File: config.mk
export PLATFORM = ihp-sg13g2
export DESIGN_NAME = wb_port_arbiter
export DESIGN_NICKNAME = d
export VERILOG_FILES = /design/src/rtl/wb_pkg.sv /design/src/rtl/wb_starve_counter.sv /design/src/rtl/wb_port_arbiter.sv
export SDC_FILE = /design/constraint.sdc
export NUM_CORES = 1
export LEC_CHECK = 0
export ABC_AREA = 1
export BUFFER_PORTS_ARGS = -buffer_cell sg13g2_buf_2
export CAP_MARGIN = 20
export CORE_UTILIZATION = 48
export CTS_CLUSTER_SIZE = 8
export DETAILED_ROUTE_END_ITERATION = 8
export MAX_ROUTING_LAYER = Metal4
export PLACE_DENSITY = 0.91
export SYNTH_ARGS = -nofsm -noshare
export SYNTH_HDL_FRONTEND = slang
export SYNTH_SLANG_ARGS = --single-unit
File: constraint.sdc
create_clock -name clk -period 1.7 [get_ports clk]
set_input_delay 0 -clock clk [delete_from_list [all_inputs] [get_ports clk]]
set_output_delay 0 -clock clk [all_outputs]
set_load 0.01 [all_outputs]
File: src/rtl/wb_pkg.sv
// Shared types and default widths for the writeback stage.
package wb_pkg;

   localparam int WB_DATA_W = 32;
   localparam int WB_REG_AW = 5;

   typedef enum logic [1:0] {
      WB_NONE = 2'd0,
      WB_ALU  = 2'd1,
      WB_MEM  = 2'd2
   } wb_src_e;

   typedef struct packed {
      logic [WB_REG_AW-1:0] rd;
      logic [WB_DATA_W-1:0] data;
   } wb_req_t;

endpackage

File: src/rtl/wb_starve_counter.sv
// Saturating count of consecutive ALU denials; sat tells the arbiter to let the ALU win once.
module wb_starve_counter #(
   parameter int STARVE_MAX = 3
) (
   input  logic clk,
   input  logic rst_n,
   input  logic inc,
   input  logic clr,
   output logic sat
);

   logic [3:0] cnt_q;
   logic [3:0] cnt_d;

   assign sat = (cnt_q == 4'(STARVE_MAX));

   // Clear wins over increment; the count parks at STARVE_MAX.
   always_comb begin
      cnt_d = cnt_q;
      if (clr) begin
         cnt_d = '0;
      end else if (inc && !sat) begin
         cnt_d = cnt_q + 4'd1;
      end
   end

   always_ff @(posedge clk or negedge rst_n) begin
      if (!rst_n) begin
         cnt_q <= '0;
      end else begin
         cnt_q <= cnt_d;
      end
   end

endmodule

File: src/rtl/wb_port_arbiter.sv
// Arbitrates the single register-file write port between the ALU and load writeback paths.
module wb_port_arbiter
   import wb_pkg::*;
#(
   parameter int DATA_W     = WB_DATA_W,
   parameter int REG_AW     = WB_REG_AW,
   parameter int STARVE_MAX = 3
) (
   input  logic              clk,
   input  logic              rst_n,
   input  logic              wb_enable,
   input  logic              alu_valid,
   input  logic [REG_AW-1:0] alu_rd,
   input  logic [DATA_W-1:0] alu_data,
   output logic              alu_ready,
   input  logic              mem_valid,
   input  logic [REG_AW-1:0] mem_rd,
   input  logic [DATA_W-1:0] mem_data,
   output logic              mem_ready,
   output logic              rf_we,
   output logic [REG_AW-1:0] rf_waddr,
   output logic [DATA_W-1:0] rf_wdata,
   output logic              fwd_valid,
   output logic [REG_AW-1:0] fwd_rd,
   output logic [DATA_W-1:0] fwd_data,
   output logic [1:0]        wb_src
);

   logic              starveSat;
   logic              starveInc;
   logic              starveClr;
   logic              grant;
   logic [REG_AW-1:0] selRd;
   logic [DATA_W-1:0] selData;

   logic              rf_we_q,    rf_we_d;
   logic [REG_AW-1:0] rf_waddr_q, rf_waddr_d;
   logic [DATA_W-1:0] rf_wdata_q, rf_wdata_d;
   wb_src_e           wb_src_q,   wb_src_d;

   // Loads win by default; a saturated starvation count hands one slot to the ALU.
   assign alu_ready = rst_n & wb_enable & alu_valid & (~mem_valid | starveSat);
   assign mem_ready = rst_n & wb_enable & mem_valid & ~(alu_valid & starveSat);
   assign grant     = alu_ready | mem_ready;

   assign starveInc = wb_enable & alu_valid & ~alu_ready;
   assign starveClr = ~alu_valid | alu_ready;

   wb_starve_counter #(
      .STARVE_MAX (STARVE_MAX)
   ) u_starve (
      .clk   (clk),
      .rst_n (rst_n),
      .inc   (starveInc),
      .clr   (starveClr),
      .sat   (starveSat)
   );

   assign selRd   = alu_ready ? alu_rd   : mem_rd;
   assign selData = alu_ready ? alu_data : mem_data;

   // Writes to x0 are accepted but never reach the register file.
   always_comb begin
      rf_we_d    = 1'b0;
      rf_waddr_d = rf_waddr_q;
      rf_wdata_d = rf_wdata_q;
      wb_src_d   = WB_NONE;
      if (grant && (selRd != '0)) begin
         rf_we_d    = 1'b1;
         rf_waddr_d = selRd;
         rf_wdata_d = selData;
         wb_src_d   = alu_ready ? WB_ALU : WB_MEM;
      end
   end

   always_ff @(posedge clk or negedge rst_n) begin
      if (!rst_n) begin
         rf_we_q    <= 1'b0;
         rf_waddr_q <= '0;
         rf_wdata_q <= '0;
         wb_src_q   <= WB_NONE;
      end else begin
         rf_we_q    <= rf_we_d;
         rf_waddr_q <= rf_waddr_d;
         rf_wdata_q <= rf_wdata_d;
         wb_src_q   <= wb_src_d;
      end
   end

   assign rf_we     = rf_we_q;
   assign rf_waddr  = rf_waddr_q;
   assign rf_wdata  = rf_wdata_q;
   assign wb_src    = wb_src_q;
   assign fwd_valid = rf_we_q;
   assign fwd_rd    = rf_waddr_q;
   assign fwd_data  = rf_wdata_q;

endmodule

File: ihp-sg13g2_excerpts/config.mk
# From ihp-sg13g2/config.mk (excerpt)
# The design's config.mk overrides what is set with ?=.
export DONT_USE_CELLS += \
sg13g2_lgcp_1 \
sg13g2_sighold \
sg13g2_slgcp_1 \
sg13g2_dfrbp_2
export MIN_ROUTING_LAYER    ?= Metal2
export MAX_ROUTING_LAYER    ?= Metal5
File: ihp-sg13g2_excerpts/tech.lef
# From ihp-sg13g2/lef/sg13g2_tech.lef (excerpt)
LAYER Metal1
  TYPE ROUTING ;
  DIRECTION HORIZONTAL ;
  PITCH 0.42 ;
  WIDTH 0.16 ;
END Metal1
LAYER Metal2
  TYPE ROUTING ;
  DIRECTION VERTICAL ;
  PITCH 0.48 ;
  WIDTH 0.20 ;
END Metal2
LAYER Metal3
  TYPE ROUTING ;
  DIRECTION HORIZONTAL ;
  PITCH 0.42 ;
  WIDTH 0.20 ;
END Metal3
LAYER Metal4
  TYPE ROUTING ;
  DIRECTION VERTICAL ;
  PITCH 0.48 ;
  WIDTH 0.20 ;
END Metal4
LAYER Metal5
  TYPE ROUTING ;
  DIRECTION HORIZONTAL ;
  PITCH 0.42 ;
  WIDTH 0.20 ;
END Metal5
# From ihp-sg13g2/lef/sg13g2_stdcell.lef (excerpt)
SITE CoreSite
  CLASS CORE ;
  SIZE 0.48 BY 3.78 ;
END CoreSite
File: ihp-sg13g2_excerpts/setRC.tcl
# From ihp-sg13g2/setRC.tcl (excerpt)
# Resistance in kohm and capacitance in pF, per um of wire. Final timing uses extracted values instead.
set_layer_rc -layer Metal2 -resistance 2.53519E-03 -capacitance 1.69121E-04
set_layer_rc -layer Metal3 -resistance 1.54329E-03 -capacitance 1.82832E-04
set_layer_rc -layer Metal4 -resistance 6.31424E-04 -capacitance 1.66454E-04
set_layer_rc -layer Metal5 -resistance 6.84051E-04 -capacitance 8.57431E-05
set_wire_rc -signal -resistance 2.07259E-03 -capacitance 1.73072E-04
set_wire_rc -clock -resistance 2.48603E-03 -capacitance 1.44812E-04
File: ihp-sg13g2_excerpts/cells.lib
/* Parts of the Liberty data used for synthesis and timing (excerpt, values as in the source). It
   holds, for a selection of cell families, the type with the most total area after synthesis of run
   1. Some cells of the worst setup path after synthesis of run 1 are included. Delay tables are
   given for some arcs of that path. Further tables are examples, with their first few index points
   only. Other cells, attributes and tables are omitted. */
/* ihp-sg13g2/lib/sg13g2_stdcell_typ_1p20V_25C.lib */
library (sg13g2_stdcell_typ_1p20V_25C) {
  delay_model : table_lookup;
  capacitive_load_unit (1,pf);
  leakage_power_unit : "1pW";
  time_unit : "1ns";
  voltage_unit : "1V";
  input_threshold_pct_fall : 50;
  input_threshold_pct_rise : 50;
  nom_temperature : 25;
  nom_voltage : 1.2;
  output_threshold_pct_fall : 50;
  output_threshold_pct_rise : 50;
  slew_lower_threshold_pct_fall : 20;
  slew_lower_threshold_pct_rise : 20;
  slew_upper_threshold_pct_fall : 80;
  slew_upper_threshold_pct_rise : 80;
  operating_conditions (sg13g2_stdcell_typ_1p20V_25C) {
    process : 1;
    temperature : 25;
    voltage : 1.2;
  }
  lu_table_template (TIMING_DELAY_7x7ds1) {
    variable_1 : input_net_transition;
    variable_2 : total_output_net_capacitance;
  }
  power_lut_template (passive_POWER_7x1ds1) {
    variable_1 : input_transition_time;
  }
  cell (sg13g2_dfrbpq_1) {
    area : 48.9888;
    cell_leakage_power : 510.516;
    pin (Q) {
      direction : "output";
      function : "IQ";
      max_capacitance : 0.3;
      timing () {
        related_pin : "CLK";
        timing_sense : non_unate;
        timing_type : rising_edge;
        cell_rise (TIMING_DELAY_7x7ds1) {
          index_1 ("0.0186, 0.0966, 0.174, 0.3294, 0.6408, 1.263, 2.5074");
          index_2 ("0.001, 0.0234, 0.039, 0.0648, 0.108, 0.18, 0.3");
          values ( \
            "0.156312, 0.221556, 0.264872, 0.336742, 0.456284, 0.655461, 0.98727", \
            "0.193883, 0.259702, 0.303134, 0.374646, 0.494267, 0.693571, 1.02603", \
            "0.219552, 0.28525, 0.328671, 0.400172, 0.519756, 0.718981, 1.05283", \
            "0.258003, 0.323679, 0.367198, 0.438686, 0.558207, 0.75734, 1.0894", \
            "0.313349, 0.378983, 0.422406, 0.494019, 0.613563, 0.812697, 1.14462", \
            "0.389671, 0.455303, 0.498808, 0.570266, 0.689911, 0.889149, 1.22102", \
            "0.492522, 0.55849, 0.601935, 0.673454, 0.793027, 0.992345, 1.32417" \
          );
        }
      }
    }
    pin (CLK) {
      direction : "input";
      capacitance : 0.00276968;
      rise_capacitance : 0.00296935;
      fall_capacitance : 0.00253673;
      internal_power () {
        rise_power (passive_POWER_7x1ds1) {
          index_1 ("0.0186, 0.0966, 0.174");
          values ( \
            "0.0110468, 0.0106605, 0.0106869" \
          );
        }
      }
    }
    pin (D) {
      direction : "input";
      capacitance : 0.00141962;
      rise_capacitance : 0.00140953;
      fall_capacitance : 0.00142972;
    }
    pin (RESET_B) {
      direction : "input";
      capacitance : 0.00508666;
      rise_capacitance : 0.00509659;
      fall_capacitance : 0.00507838;
    }
    ff (IQ,IQN) {
      clear : "RESET_B'";
      clocked_on : "CLK";
      next_state : "D";
    }
  }
  cell (sg13g2_inv_2) {
    area : 7.2576;
    pin (Y) {
      direction : "output";
      function : "!(A)";
      max_capacitance : 0.6;
      timing () {
        related_pin : "A";
        timing_sense : negative_unate;
        timing_type : combinational;
        cell_rise (TIMING_DELAY_7x7ds1) {
          index_1 ("0.0186, 0.0966, 0.174, 0.3294, 0.6408, 1.263, 2.5074");
          index_2 ("0.001, 0.0468, 0.078, 0.1296, 0.216, 0.36, 0.6");
          values ( \
            "0.0178818, 0.0843021, 0.127549, 0.198992, 0.318416, 0.517816, 0.849262", \
            "0.0336635, 0.126716, 0.171697, 0.243441, 0.362913, 0.562381, 0.893961", \
            "0.0413265, 0.160105, 0.210484, 0.285225, 0.40538, 0.604393, 0.936297", \
            "0.0504743, 0.212087, 0.275556, 0.362528, 0.490817, 0.692684, 1.02415", \
            "0.0607632, 0.287058, 0.372857, 0.486796, 0.641531, 0.862875, 1.20346", \
            "0.0707555, 0.383972, 0.507, 0.661913, 0.86813, 1.14253, 1.5285", \
            "0.0768273, 0.504002, 0.678295, 0.903117, 1.18919, 1.56176, 2.05379" \
          );
        }
      }
    }
    pin (A) {
      direction : "input";
      capacitance : 0.00567488;
      rise_capacitance : 0.0057764;
      fall_capacitance : 0.00557335;
    }
  }
  cell (sg13g2_mux2_1) {
    area : 18.144;
    cell_leakage_power : 246.339;
    pin (X) {
      direction : "output";
      function : "(!S*A0)+(S*A1)";
      max_capacitance : 0.3;
    }
    pin (A0) {
      direction : "input";
      capacitance : 0.00278055;
      rise_capacitance : 0.00282301;
      fall_capacitance : 0.00273808;
    }
    pin (A1) {
      direction : "input";
      capacitance : 0.00288461;
      rise_capacitance : 0.0029269;
      fall_capacitance : 0.00284232;
    }
    pin (S) {
      direction : "input";
      capacitance : 0.00505031;
      rise_capacitance : 0.00509659;
      fall_capacitance : 0.00500403;
    }
  }
  cell (sg13g2_nand2_1) {
    area : 7.2576;
    pin (Y) {
      direction : "output";
      function : "!(A*B)";
      max_capacitance : 0.3;
      timing () {
        related_pin : "A";
        timing_sense : negative_unate;
        timing_type : combinational;
        cell_rise (TIMING_DELAY_7x7ds1) {
          index_1 ("0.0186, 0.0966, 0.174, 0.3294, 0.6408, 1.263, 2.5074");
          index_2 ("0.001, 0.0234, 0.039, 0.0648, 0.108, 0.18, 0.3");
          values ( \
            "0.022718, 0.0868603, 0.130096, 0.20142, 0.320847, 0.520133, 0.85146", \
            "0.0437056, 0.129513, 0.174291, 0.246105, 0.365471, 0.565524, 0.89649", \
            "0.0541793, 0.163308, 0.213434, 0.287968, 0.407899, 0.606988, 0.938816", \
            "0.0673349, 0.215685, 0.278617, 0.36541, 0.493274, 0.695091, 1.0268", \
            "0.0822709, 0.29173, 0.37664, 0.49014, 0.644312, 0.865312, 1.20561", \
            "0.0964593, 0.388683, 0.511224, 0.665425, 0.871485, 1.1448, 1.53076", \
            "0.10454, 0.507495, 0.681373, 0.905076, 1.19194, 1.56387, 2.05647" \
          );
        }
      }
    }
    pin (A) {
      direction : "input";
      capacitance : 0.00288593;
      rise_capacitance : 0.00292764;
      fall_capacitance : 0.00284422;
    }
    pin (B) {
      direction : "input";
      capacitance : 0.00297812;
      rise_capacitance : 0.00309603;
      fall_capacitance : 0.0028602;
    }
  }
  cell (sg13g2_nand2_2) {
    area : 10.8864;
    cell_leakage_power : 160.595;
    pin (Y) {
      direction : "output";
      function : "!(A*B)";
      max_capacitance : 0.6;
    }
    pin (A) {
      direction : "input";
      capacitance : 0.00559162;
      rise_capacitance : 0.00568422;
      fall_capacitance : 0.00549903;
    }
    pin (B) {
      direction : "input";
      capacitance : 0.00571313;
      rise_capacitance : 0.00595231;
      fall_capacitance : 0.00547395;
    }
  }
}
# --- Use of the excerpt's cells after synthesis of run 1 ---
synth_cell_usage:
  columns: ["cell", "count", "total_area_um2"]
  rows:
  - ["dfrbpq_1", 44, 2155.5]
  - ["nand2_2", 87, 947.1]
  - ["mux2_1", 32, 580.6]
  - ["nand2_1", 41, 297.6]
  - ["inv_2", 1, 7.3]
  - ["other types (17)", 91, 948.9]
  - ["total", 296, 4937.0]

# --- Slew, load and delay along the worst setup path after synthesis of run 1 ---
# No wires, ideal clock.
synth_path_start:
  path_kind: "register to register"
  launch_clk_at_ns: 0.0000
synth_arcs:
  columns: ["cell", "arc", "edge_in_out", "input_slew_ns", "fanout", "output_load_pF", "arc_delay_ns"]
  rows:
  - ["dfrbpq_1", "CLK->Q", "rise->rise", 0.0000, 3, 0.0120, 0.1795]
  - ["nand2_2", "B->Y", "rise->fall", 0.0596, 1, 0.0056, 0.0567]
  - ["inv_2", "A->Y", "fall->rise", 0.0360, 1, 0.0057, 0.0288]
  - ["nand2_2", "A->Y", "rise->fall", 0.0225, 3, 0.0112, 0.0514]
  - ["nand2_2", "A->Y", "fall->rise", 0.0474, 6, 0.0204, 0.0592]
  - ["nand2_2", "A->Y", "rise->fall", 0.0556, 5, 0.0199, 0.0832]
  - ["buf_8", "A->X", "fall->fall", 0.0774, 10, 0.0413, 0.1054]
  - ["nand2b_2", "B->Y", "fall->rise", 0.0327, 1, 0.0057, 0.0308]
  - ["nand2_2", "A->Y", "rise->fall", 0.0292, 3, 0.0079, 0.0462]
  - ["nor2b_1", "B_N->Y", "fall->fall", 0.0388, 1, 0.0028, 0.0720]
  - ["nand2_1", "A->Y", "fall->rise", 0.0239, 1, 0.0033, 0.0309]
  - ["o21ai_1", "B1->Y", "rise->fall", 0.0293, 1, 0.0084, 0.0657]
  - ["buf_8", "A->X", "fall->fall", 0.0854, 10, 0.0702, 0.1196]
  - ["buf_16", "A->X", "fall->fall", 0.0432, 10, 0.0550, 0.0845]
  - ["nand2_2", "A->Y", "fall->rise", 0.0270, 1, 0.0060, 0.0299]
  - ["nand2_2", "B->Y", "rise->fall", 0.0339, 1, 0.0014, 0.0392]
synth_capture:
  arrival_ns: 1.0828
  t_required_ns: 1.5815
  path_slack_ns: 0.4988

==> flow_metrics.tcl, run 1 <==
set metrics [dict create \
    outcome "completed" \
    ys_top_cells_by_area "dfrbpq_1, nand2_2, mux2_1, nand2_1, buf_1" \
    drc 0 \
    synthTopCellsByCount "nand2_2, dfrbpq_1, nand2_1" \
    critPathTopFamily "simple AND/OR/NAND/NOR gates" \
    insertion_delay_ns 0.22 \
    path_buf_inv 4 \
    vias_per_cell 4.95 \
    synth.most_common_cell "nand2_2" \
    crit_slowest_cell "dlygate4sd3_1" \
    dieArea_um2 18600 \
    required_ns 1.81 \
    die_h_um 136 \
    p_sw_share_pct 22.6 \
    finalMaxSlewViolations 0 \
    antenna_cells 0 \
    hold_path.class "in -> reg" \
    syn_avg_cell_area_um2 16.7 \
    slowest_delay_ns 0.34 \
    worstHoldStart "alu_data[2]" \
    setup_viol 0 \
    crit-reg2reg-launch "u_starve.cnt_q[0]$_DFFE_PN0P_" \
    yosys.cell_types.count 22 \
    fmax_mhz 658 \
    period_needed_ns 1.52 \
    clock_sinks 44 \
    worstHoldPathCells 4 \
    setup.worst_path.start "rst_n" \
    nFillCells 535 \
    syn_inst 296 \
    whs_endpoint "fwd_data[2]$_DFFE_PN0P_" \
    io_pins 159 \
    n_tap_cell 0 \
    power_uw 2790 \
    overflow 0 \
    syn_nets 375 \
    cp-end-kind "flip-flop" \
    cts_setup_buffers 0 \
    ys_warn_count 1 \
    reg2reg_to "fwd_data[27]$_DFFE_PN0P_" \
    drt-wirelength-per-cell_um 24.4 \
    grt_pass1_wl_mm 16.2 \
    cts_max_level 3 \
    grt_usage_pct 10.9 \
    internal_power_uw 2160 \
    power_density_nw_per_um2 452 \
    crit_arrival_ns 1.63 \
    drive_gt1_share_pct 59.9 \
    dr.pass1.iters 4 \
    rsz0062_at_grt "no" \
    yosysSeqAreaShare_pct 43.7 \
    grt_max_degree 9 \
    max-slew-margin-rel_pct 90.7 \
    io_buffers 158 \
    wirelength_mm 10.8 \
    irDropWorstVdd_mv 7.28 \
    yosys.area.top_type_share_pct 43.7 \
    antenna_found_initial 0 \
    crit_type "in -> reg" \
    drt_iter0_markers 127 \
    rr_worst_depth 14 \
    synth_top_cell_by_area "dfrbpq_1" \
    final_nets 521 \
    cts_inserted_buffers 9 \
    syn_area_um2 4940 \
    fp.dieW_um 136 \
    rrSetupSlack_ns 0.21 \
    worstMarginPinSlew_ns 0.234 \
    seq_power_share_pct 61.2 \
    rows 26 \
    crit_chain "dlygate4sd3_1, buf_2, nand2_2, nor2_2, nand2_2, nand2_1, nand2_2, nor2_1, nor2b_2, a21oi_2, buf_1, buf_4, nand2_2, nand2_2" \
    vias 2200 \
    ys_ff_latch 44 \
    clock_skew_ns 0.00818 \
    p_switching_uw 630 \
    power.share.clock_pct 15.1 \
    cp_max_fo 8 \
    ctsRootBufferMaster "buf_4" \
    post-dp-hpwl_mm 9.35 \
    core-area_um2 9910 \
    cts_tree "built" \
    crit_top_cell "nand2_2" \
    critPathLaunchType "input pin" \
    hold_violations 0 \
    ant_nets 0 \
    p_leak_uw 0.276 \
    grt_pass1_vias 2420 \
    max-cap-violations 0 \
    setup_tns_ns 0 \
    clockBufferDepth 2 \
    place_congestion 0.691 \
    period_share_pct 89.4 \
    start_util_pct 49.8 \
    syn2layout_area_growth_pct 25.0 \
    clkTransAtPathRegs_ns 0.05 \
    combinationalPowerShare_pct 23.7 \
    synth_ff_type "dfrbpq_1" \
    drv_fanout 0 \
]
[flip-flops by register name (all words and copies together) (netlist names)]
signal	count
fwd_data	32
wb_src	2
fwd_rd	5
u_starve.cnt_q	4
fwd_valid	1
[cell usage in the layout (no fill, tap or decap)]
master and instances:
buf_2 162, nand2_2 87, dfrbpq_1 44, nand2_1 41, mux2_1 32, buf_1 18
inv_1 16, buf_4 10, nor2_1 7, nand3_1 6, nor3_1 4, nor2b_1 3
dlygate4sd3_1 3, nor2_2 2, inv_2 1, nand2b_2 1, nand3b_1 1, nand2b_1 1
nor2b_2 1, a21oi_2 1, o21ai_1 1, xnor2_1 1, buf_8 1
[layer usage]
layer / wire length [um] / up-vias / part of all wire [%] / global-route usage, %
Metal1: - / 1212 / - / -
Metal2: 6390 / 968 / 59 / 21.6
Metal3: 4300 / 20 / 40 / 11.1
Metal4: 137 / 0 / 1.3 / 0
Metal5: 0 / - / 0 / -
[logic make-up (layout without fill, tap and decap cells)]
group | Yosys count | after routing | synth area share, %
AO/OA/AOI/OAI | 2 | 2 | 0.478
flip-flops | 44 | 44 | 43.7
buffers and inverters | 63 | 211 | 13.7
XOR/XNOR | 1 | 1 | 0.294
AND/OR/NAND/NOR | 154 | 154 | 30.1
multiplexers | 32 | 32 | 11.8
[worst register-to-register path: stages, from the launching register on]
cell and delay (ns):
dfrbpq_1 0.21, nand2_2 0.06, inv_2 0.03, nand2_2 0.06
nand2_2 0.07, nand2_2 0.11, nand2_1 0.08, nand2_2 0.06
nor2_1 0.10, nor2b_2 0.15, a21oi_2 0.09, buf_1 0.14
buf_4 0.13, nand2_2 0.04, nand2_2 0.04
[per-stage QoR]
stage | hold WS, ns | instance area, um^2 | instances | utilization [%] | setup WS, ns
6_report | 0.0494 | 6170 | 444 | 62.3 | 0.180
5_1_grt | 0.0277 | 6170 | 444 | 62.3 | 0.0301
4_1_cts | 0.0385 | 6170 | 444 | 62.3 | 0.129
3_5_place_dp | 0.216 | 5970 | 428 | 60.2 | 0.159
3_3_place_gp | 0.210 | 5970 | 428 | 60.2 | 0.264
2_1_floorplan | 0.0819 | 4940 | 296 | - | 0.499
[timing repair]
item | 4_1_cts | 5_1_grt
gates resized for setup | 0 | 2
endpoints found under the setup margin | 0 | 11
endpoints found under the hold margin | 7 | 0
hold buffers | 3 | 0
[power groups by stage]
stage                     Sequential [uW]  Clock [uW]  Combinational [uW]
after global placement               1720           0                 648
after floorplan                      1740           0                 356
final                                1710         422                 661
after CTS                            1710         434                 669
after global routing                 1730         470                 711
after detailed placement             1730           0                 664
[how the worst max path moves through the flow]
stage | endpoint | cells after the start
2_1_floorplan | fwd_rd[0]$_DFFE_PN0P_ | 15
5_1_grt | fwd_data[4]$_DFFE_PN0P_ | 14
4_1_cts | fwd_data[16]$_DFFE_PN0P_ | 14
6_report | fwd_data[27]$_DFFE_PN0P_ | 14
3_3_place_gp | fwd_data[22]$_DFFE_PN0P_ | 12
3_5_place_dp | fwd_data[16]$_DFFE_PN0P_ | 12
[layout make-up]
class / instances / area (um^2) / area share (%)
inverters: 13 / 72.6 / 1.18
clock buffers: 9 / 131 / 2.12
clock inverters: 4 / 21.8 / 0.353
repair buffers: 185 / 1690 / 27.3
multi-input cells: 189 / 2100 / 34.1
flip-flops and latches: 44 / 2160 / 34.9
(Power assumes the default switching activity.)
==> run 2, diff against run 1 <==
==> constraint.sdc (replaced) <==
create_clock -name clk -period 1.7 [get_ports clk]
set_input_delay 0.17 -clock clk [delete_from_list [all_inputs] [get_ports clk]]
set_output_delay 0.17 -clock clk [all_outputs]
set_load 0.01 [all_outputs]
==> run 2 against run 1 <==
Against the previous run: worst setup slack got worse by 0.018 ns; utilization is 0.48 points lower; clock power grew 2%; maximum frequency decreased by 1.1%; count of clock-buffer cells in the layout unchanged; clock skew decreased by 0.0018 ns; register-to-register slack worse by 0.05 ns; power increased by 0.41%; global-route usage increased by 0.72 points; cell count stayed put; die area unchanged; worst hold slack improved by 0.11 ns; critical endpoint is now fwd_data[26]$_DFFE_PN0P_.
==> flow_metrics.tcl, run 2 (synthesis gave the netlist of run 1 again) <==
set metrics [dict create \
    reg2reg_to "fwd_data[26]$_DFFE_PN0P_" \
    nFillCells 527 \
    drive_gt1_share_pct 59.9 \
    required_ns 1.80 \
    p_leak_uw 0.280 \
    setup.worst_path.start "u_starve.cnt_q[1]$_DFFE_PN0P_" \
    ctsRootBufferMaster "buf_4" \
    grt_max_degree 9 \
    grt_usage_pct 11.6 \
    dr.pass1.iters 4 \
    rsz0062_at_grt "no" \
    rr_worst_depth 13 \
    io_buffers 158 \
    overflow 0 \
    hold_violations 0 \
    post-dp-hpwl_mm 9.92 \
    irDropWorstVdd_mv 5.11 \
    power_density_nw_per_um2 457 \
    power_uw 2800 \
    syn2layout_area_growth_pct 24.0 \
    setup_tns_ns 0 \
    drv_fanout 0 \
    finalInstanceArea_um2 6120 \
    hold_path.class "in -> reg" \
    crit-reg2reg-launch "u_starve.cnt_q[1]$_DFFE_PN0P_" \
    wirelength_mm 11.6 \
    drc 0 \
    multiInputGateArea_um2 2100 \
    worstHoldPathCells 3 \
    insertion_delay_ns 0.22 \
    cts_inserted_buffers 9 \
    critPathLaunchType "flip-flop" \
    n_tap_cell 0 \
    fmax_mhz 650 \
    period_needed_ns 1.54 \
    clkTransAtPathRegs_ns 0.05 \
    finalMaxSlewViolations 0 \
    start_util_pct 49.8 \
    grt_pass1_wl_mm 16.9 \
    crit_type "reg -> reg" \
    crit_arrival_ns 1.64 \
    rrSetupSlack_ns 0.16 \
    drt_iter0_markers 123 \
    wl_metal3_mm 4.53 \
    die_h_um 136 \
    max-cap-violations 0 \
    vias_per_cell 5.08 \
    antenna_found_initial 0 \
    clock_sinks 44 \
    setup_viol 0 \
    largest_reg_flops 32 \
    io_pins 159 \
    period_share_pct 90.4 \
    ff_latch_area_um2 2160 \
    cp-end-kind "flip-flop" \
    cp_max_fo 8 \
    final_common_cell "buf_2" \
    whs_endpoint "u_starve.cnt_q[3]$_DFFE_PN0P_" \
    cts_tree "built" \
    worstHoldStart "alu_valid" \
    wl_metal2_mm 6.78 \
    wl_metal4_um 291 \
    final_nets 521 \
    ant_nets 0 \
    drt-wirelength-per-cell_um 26.1 \
    cts_setup_buffers 0 \
    final_cell_mix "buf_2, nand2_2, dfrbpq_1" \
    antenna_cells 0 \
    place_congestion 0.690 \
    placed_area_um2 5970 \
    worstMarginPinSlew_ns 0.237 \
    cts_max_level 3 \
    grt_pass1_vias 2388 \
    outcome "completed" \
    clockBufferDepth 2 \
    fp.dieW_um 136 \
    max-slew-margin-rel_pct 90.5 \
    vias 2257 \
    clock_skew_ns 0.00633 \
    core-area_um2 9910 \
    dieArea_um2 18600 \
    rows 26 \
]
run 2: cell types whose count changed in the layout (fill, tap and decap cells not counted), sizes merged:
cell         previous run  this run
buf                   191       194
dlygate4sd3             3         0
run 2: worst max-delay path by stage:
stage	end	slack [ns]
finish	fwd_data[26]$_DFFE_PN0P_	0.16
global route	fwd_data[26]$_DFFE_PN0P_	0.007
detailed placement	fwd_data[26]$_DFFE_PN0P_	0.05
CTS	fwd_rd[3]$_DFFE_PN0P_	0.11
global placement	fwd_rd[3]$_DFFE_PN0P_	0.20
floorplan	fwd_rd[0]$_DFFE_PN0P_	0.50
run 2: routing by layer:
layer,up-vias,GRT usage (%),part of all wire [%]
Metal4,0,0,2.5
Metal2,996,23.7,58
Metal5,-,-,0
Metal1,1213,-,-
Metal3,48,11.3,39
run 2: what timing repair did:
| item | 4_1_cts | 5_1_grt |
|---|---|---|
| setup endpoints to repair | 0 | 5 |
| resized for setup | 0 | 2 |
| hold buffers | 0 | 0 |
run 2: where the power goes:
group	switching [uW]	total [uW]	internal [uW]
clock network	227	429	202
logic	324	664	340
registers	95.7	1710	1610
total	647	2800	2150
run 2: stage by stage:
stage	setup slack, ns	utilization [%]	hold WS [ns]	std cells
global placement	0.200	60.2	0.293	431
detailed placement	0.0544	60.2	0.298	431
CTS	0.113	61.8	0.141	444
global route	0.00729	61.8	0.146	444
floorplan	0.499	-	0.267	296
finish	0.163	61.8	0.160	444
run 2: area by class of cell:
| type | count | area share, % |
|---|---|---|
| Multi-Input combinational cell | 189 | 34.3 |
| Clock inverter | 4 | 0.356 |
| Sequential cell | 44 | 35.2 |
| Clock buffer | 9 | 2.13 |
| Inverter | 13 | 1.19 |
| Timing Repair Buffer | 185 | 26.8 |
run 2: critical path: stages, from the launching register on:
cell and delay, ns:
dfrbpq_1 0.22, nand2_2 0.06, inv_2 0.03, nand2_2 0.07, nand2_2 0.08, nand2_2 0.11, nand2_1 0.06, nand2_1 0.09
nand3_1 0.08, nor2b_2 0.05, a21oi_2 0.17, buf_1 0.26, nand2_2 0.10, nand2_2 0.04
==> run 3, diff against run 2 <==
- SETUP_SLACK_MARGIN: not set -> 0.3
==> run 3 against run 2 <==
Against the previous run: via count rose by 3.5%; critical endpoint is now fwd_data[4]$_DFFE_PN0P_; critical path depth rose by 2; non-clock buffer count rose by 16; die area did not move; cell area rose by 5.1%; power rose by 1.5%; sequential share of layout area fell by 1.6 points; critical path type unchanged; global-route usage rose by 0.19 points.
==> flow_metrics.tcl, run 3 (synthesis gave the netlist of run 1 again) <==
set metrics [dict create \
    dp_slack_ns 0.0544 \
    final_nets 537 \
    syn2layout_area_growth_pct 30.4 \
    hold_buffers 0 \
    worstMarginPinSlew_ns 0.236 \
    ctsRootBufferMaster "buf_4" \
    finalInstanceArea_um2 6440 \
    die_h_um 136 \
    core-area_um2 9910 \
    worst_slack_ns 0.338 \
    hold_ws_ns 0.170 \
    fp.dieW_um 136 \
    final_common_cell "buf_2" \
    cts_tree "built" \
    dr.pass1.iters 4 \
    vias 2335 \
    hold_violations 0 \
    clkTransAtPathRegs_ns 0.05 \
    cts_inserted_buffers 9 \
    required_ns 1.81 \
    place_congestion 0.690 \
    finalMaxSlewViolations 0 \
    overflow 0 \
    power_density_nw_per_um2 441 \
    crit_type "reg -> reg" \
    io_pins 159 \
    cp-end-kind "flip-flop" \
    drt_iter0_markers 141 \
    rows 26 \
    period_share_pct 80.1 \
    outcome "completed" \
    fin_util_pct 65.0 \
    period_needed_ns 1.36 \
    clockBufferDepth 2 \
    p_leak_uw 0.268 \
    placed_area_um2 5970 \
    max-cap-violations 0 \
    clock_sinks 44 \
    grt_usage_pct 11.8 \
    drv_fanout 0 \
    cp_max_fo 7 \
    setup_tns_ns 0 \
    clock_skew_ns 0.00777 \
    grt_pass1_vias 2442 \
    fmax_mhz 734 \
    rsz0062_at_grt "yes" \
    drive_gt1_share_pct 63.3 \
    antenna_cells 0 \
    ant_nets 0 \
    setup_viol 0 \
    drt-wirelength-per-cell_um 26.4 \
    cts_max_level 3 \
    start_util_pct 49.8 \
    max-slew-margin-rel_pct 90.6 \
    critPathLaunchType "flip-flop" \
    post-dp-hpwl_mm 9.92 \
    antenna_found_initial 0 \
    io_buffers 158 \
    crit_arrival_ns 1.47 \
    vias_per_cell 5.08 \
    n_tap_cell 0 \
    dieArea_um2 18600 \
    hold_path.class "in -> reg" \
    insertion_delay_ns 0.23 \
    grt_pass1_wl_mm 17.2 \
    nFillCells 504 \
    irDropWorstVdd_mv 5.12 \
    grt_max_degree 9 \
    final_cell_mix "buf_2, nand2_2, dfrbpq_1" \
    drc 0 \
    wirelength_mm 12.1 \
    rrSetupSlack_ns 0.34 \
    largest_reg_flops 32 \
]
-- run 3: final timing paths --
check,depth (start not counted),start,end
max in group asynchronous,4,rst_n,fwd_data[20]$_DFFE_PN0P_
hold reg to reg,2,fwd_data[21]$_DFFE_PN0P_,fwd_data[21]$_DFFE_PN0P_
setup / recovery,15,u_starve.cnt_q[1]$_DFFE_PN0P_,fwd_data[4]$_DFFE_PN0P_
min in group asynchronous,1,rst_n,fwd_data[29]$_DFFE_PN0P_
hold / removal,3,wb_enable,u_starve.cnt_q[0]$_DFFE_PN0P_
setup reg to reg,15,u_starve.cnt_q[1]$_DFFE_PN0P_,fwd_data[4]$_DFFE_PN0P_
-- run 3: layout make-up --
cell class / count / area [um^2] / area share (%)
Multi-Input combinational cell: 189 / 2120 / 33.0
Inverter: 13 / 72.6 / 1.13
Timing Repair Buffer: 201 / 1930 / 29.9
Clock buffer: 9 / 131 / 2.03
Sequential cell: 44 / 2160 / 33.6
Clock inverter: 4 / 21.8 / 0.338
-- run 3: routing by layer --
layer   vias to the layer above  track usage, %  routed length, um
Metal4                        0               0                328
Metal3                       50            11.4               4560
Metal2                     1037            24.2               7240
Metal5                        -               -                  0
Metal1                     1248               -                  -
-- run 3: timing repair --
item,4_1_cts,5_1_grt
setup buffers,9,7
pin swaps,0,15
setup endpoints to repair,37,39
resized for setup,23,18
-- run 3: stage by stage --
stage	cells	total power (uW)
finish	460	2840
global route	460	2970
CTS	453	2850
detailed placement	431	2400
global placement	431	2370
floorplan	296	2090
-- run 3: critical path: stages (launching register included) --
cell and delay, ns:
dfrbpq_2 0.20, nand2_2 0.03, inv_2 0.03, nand2_2 0.04, nand2_2 0.09, nand2_2 0.08
buf_1 0.09, nand2b_2 0.05, nand2_2 0.04, nor2b_2 0.11, nand2_2 0.04, o21ai_1 0.07
buf_4 0.17, buf_4 0.11, nand2_1 0.05, nand2_1 0.04
-- run 3: where the power goes --
group | total [uW] | switching [uW] | internal [uW]
clock | 432 | 230 | 202
combinational | 698 | 334 | 365
sequential | 1710 | 97.5 | 1610
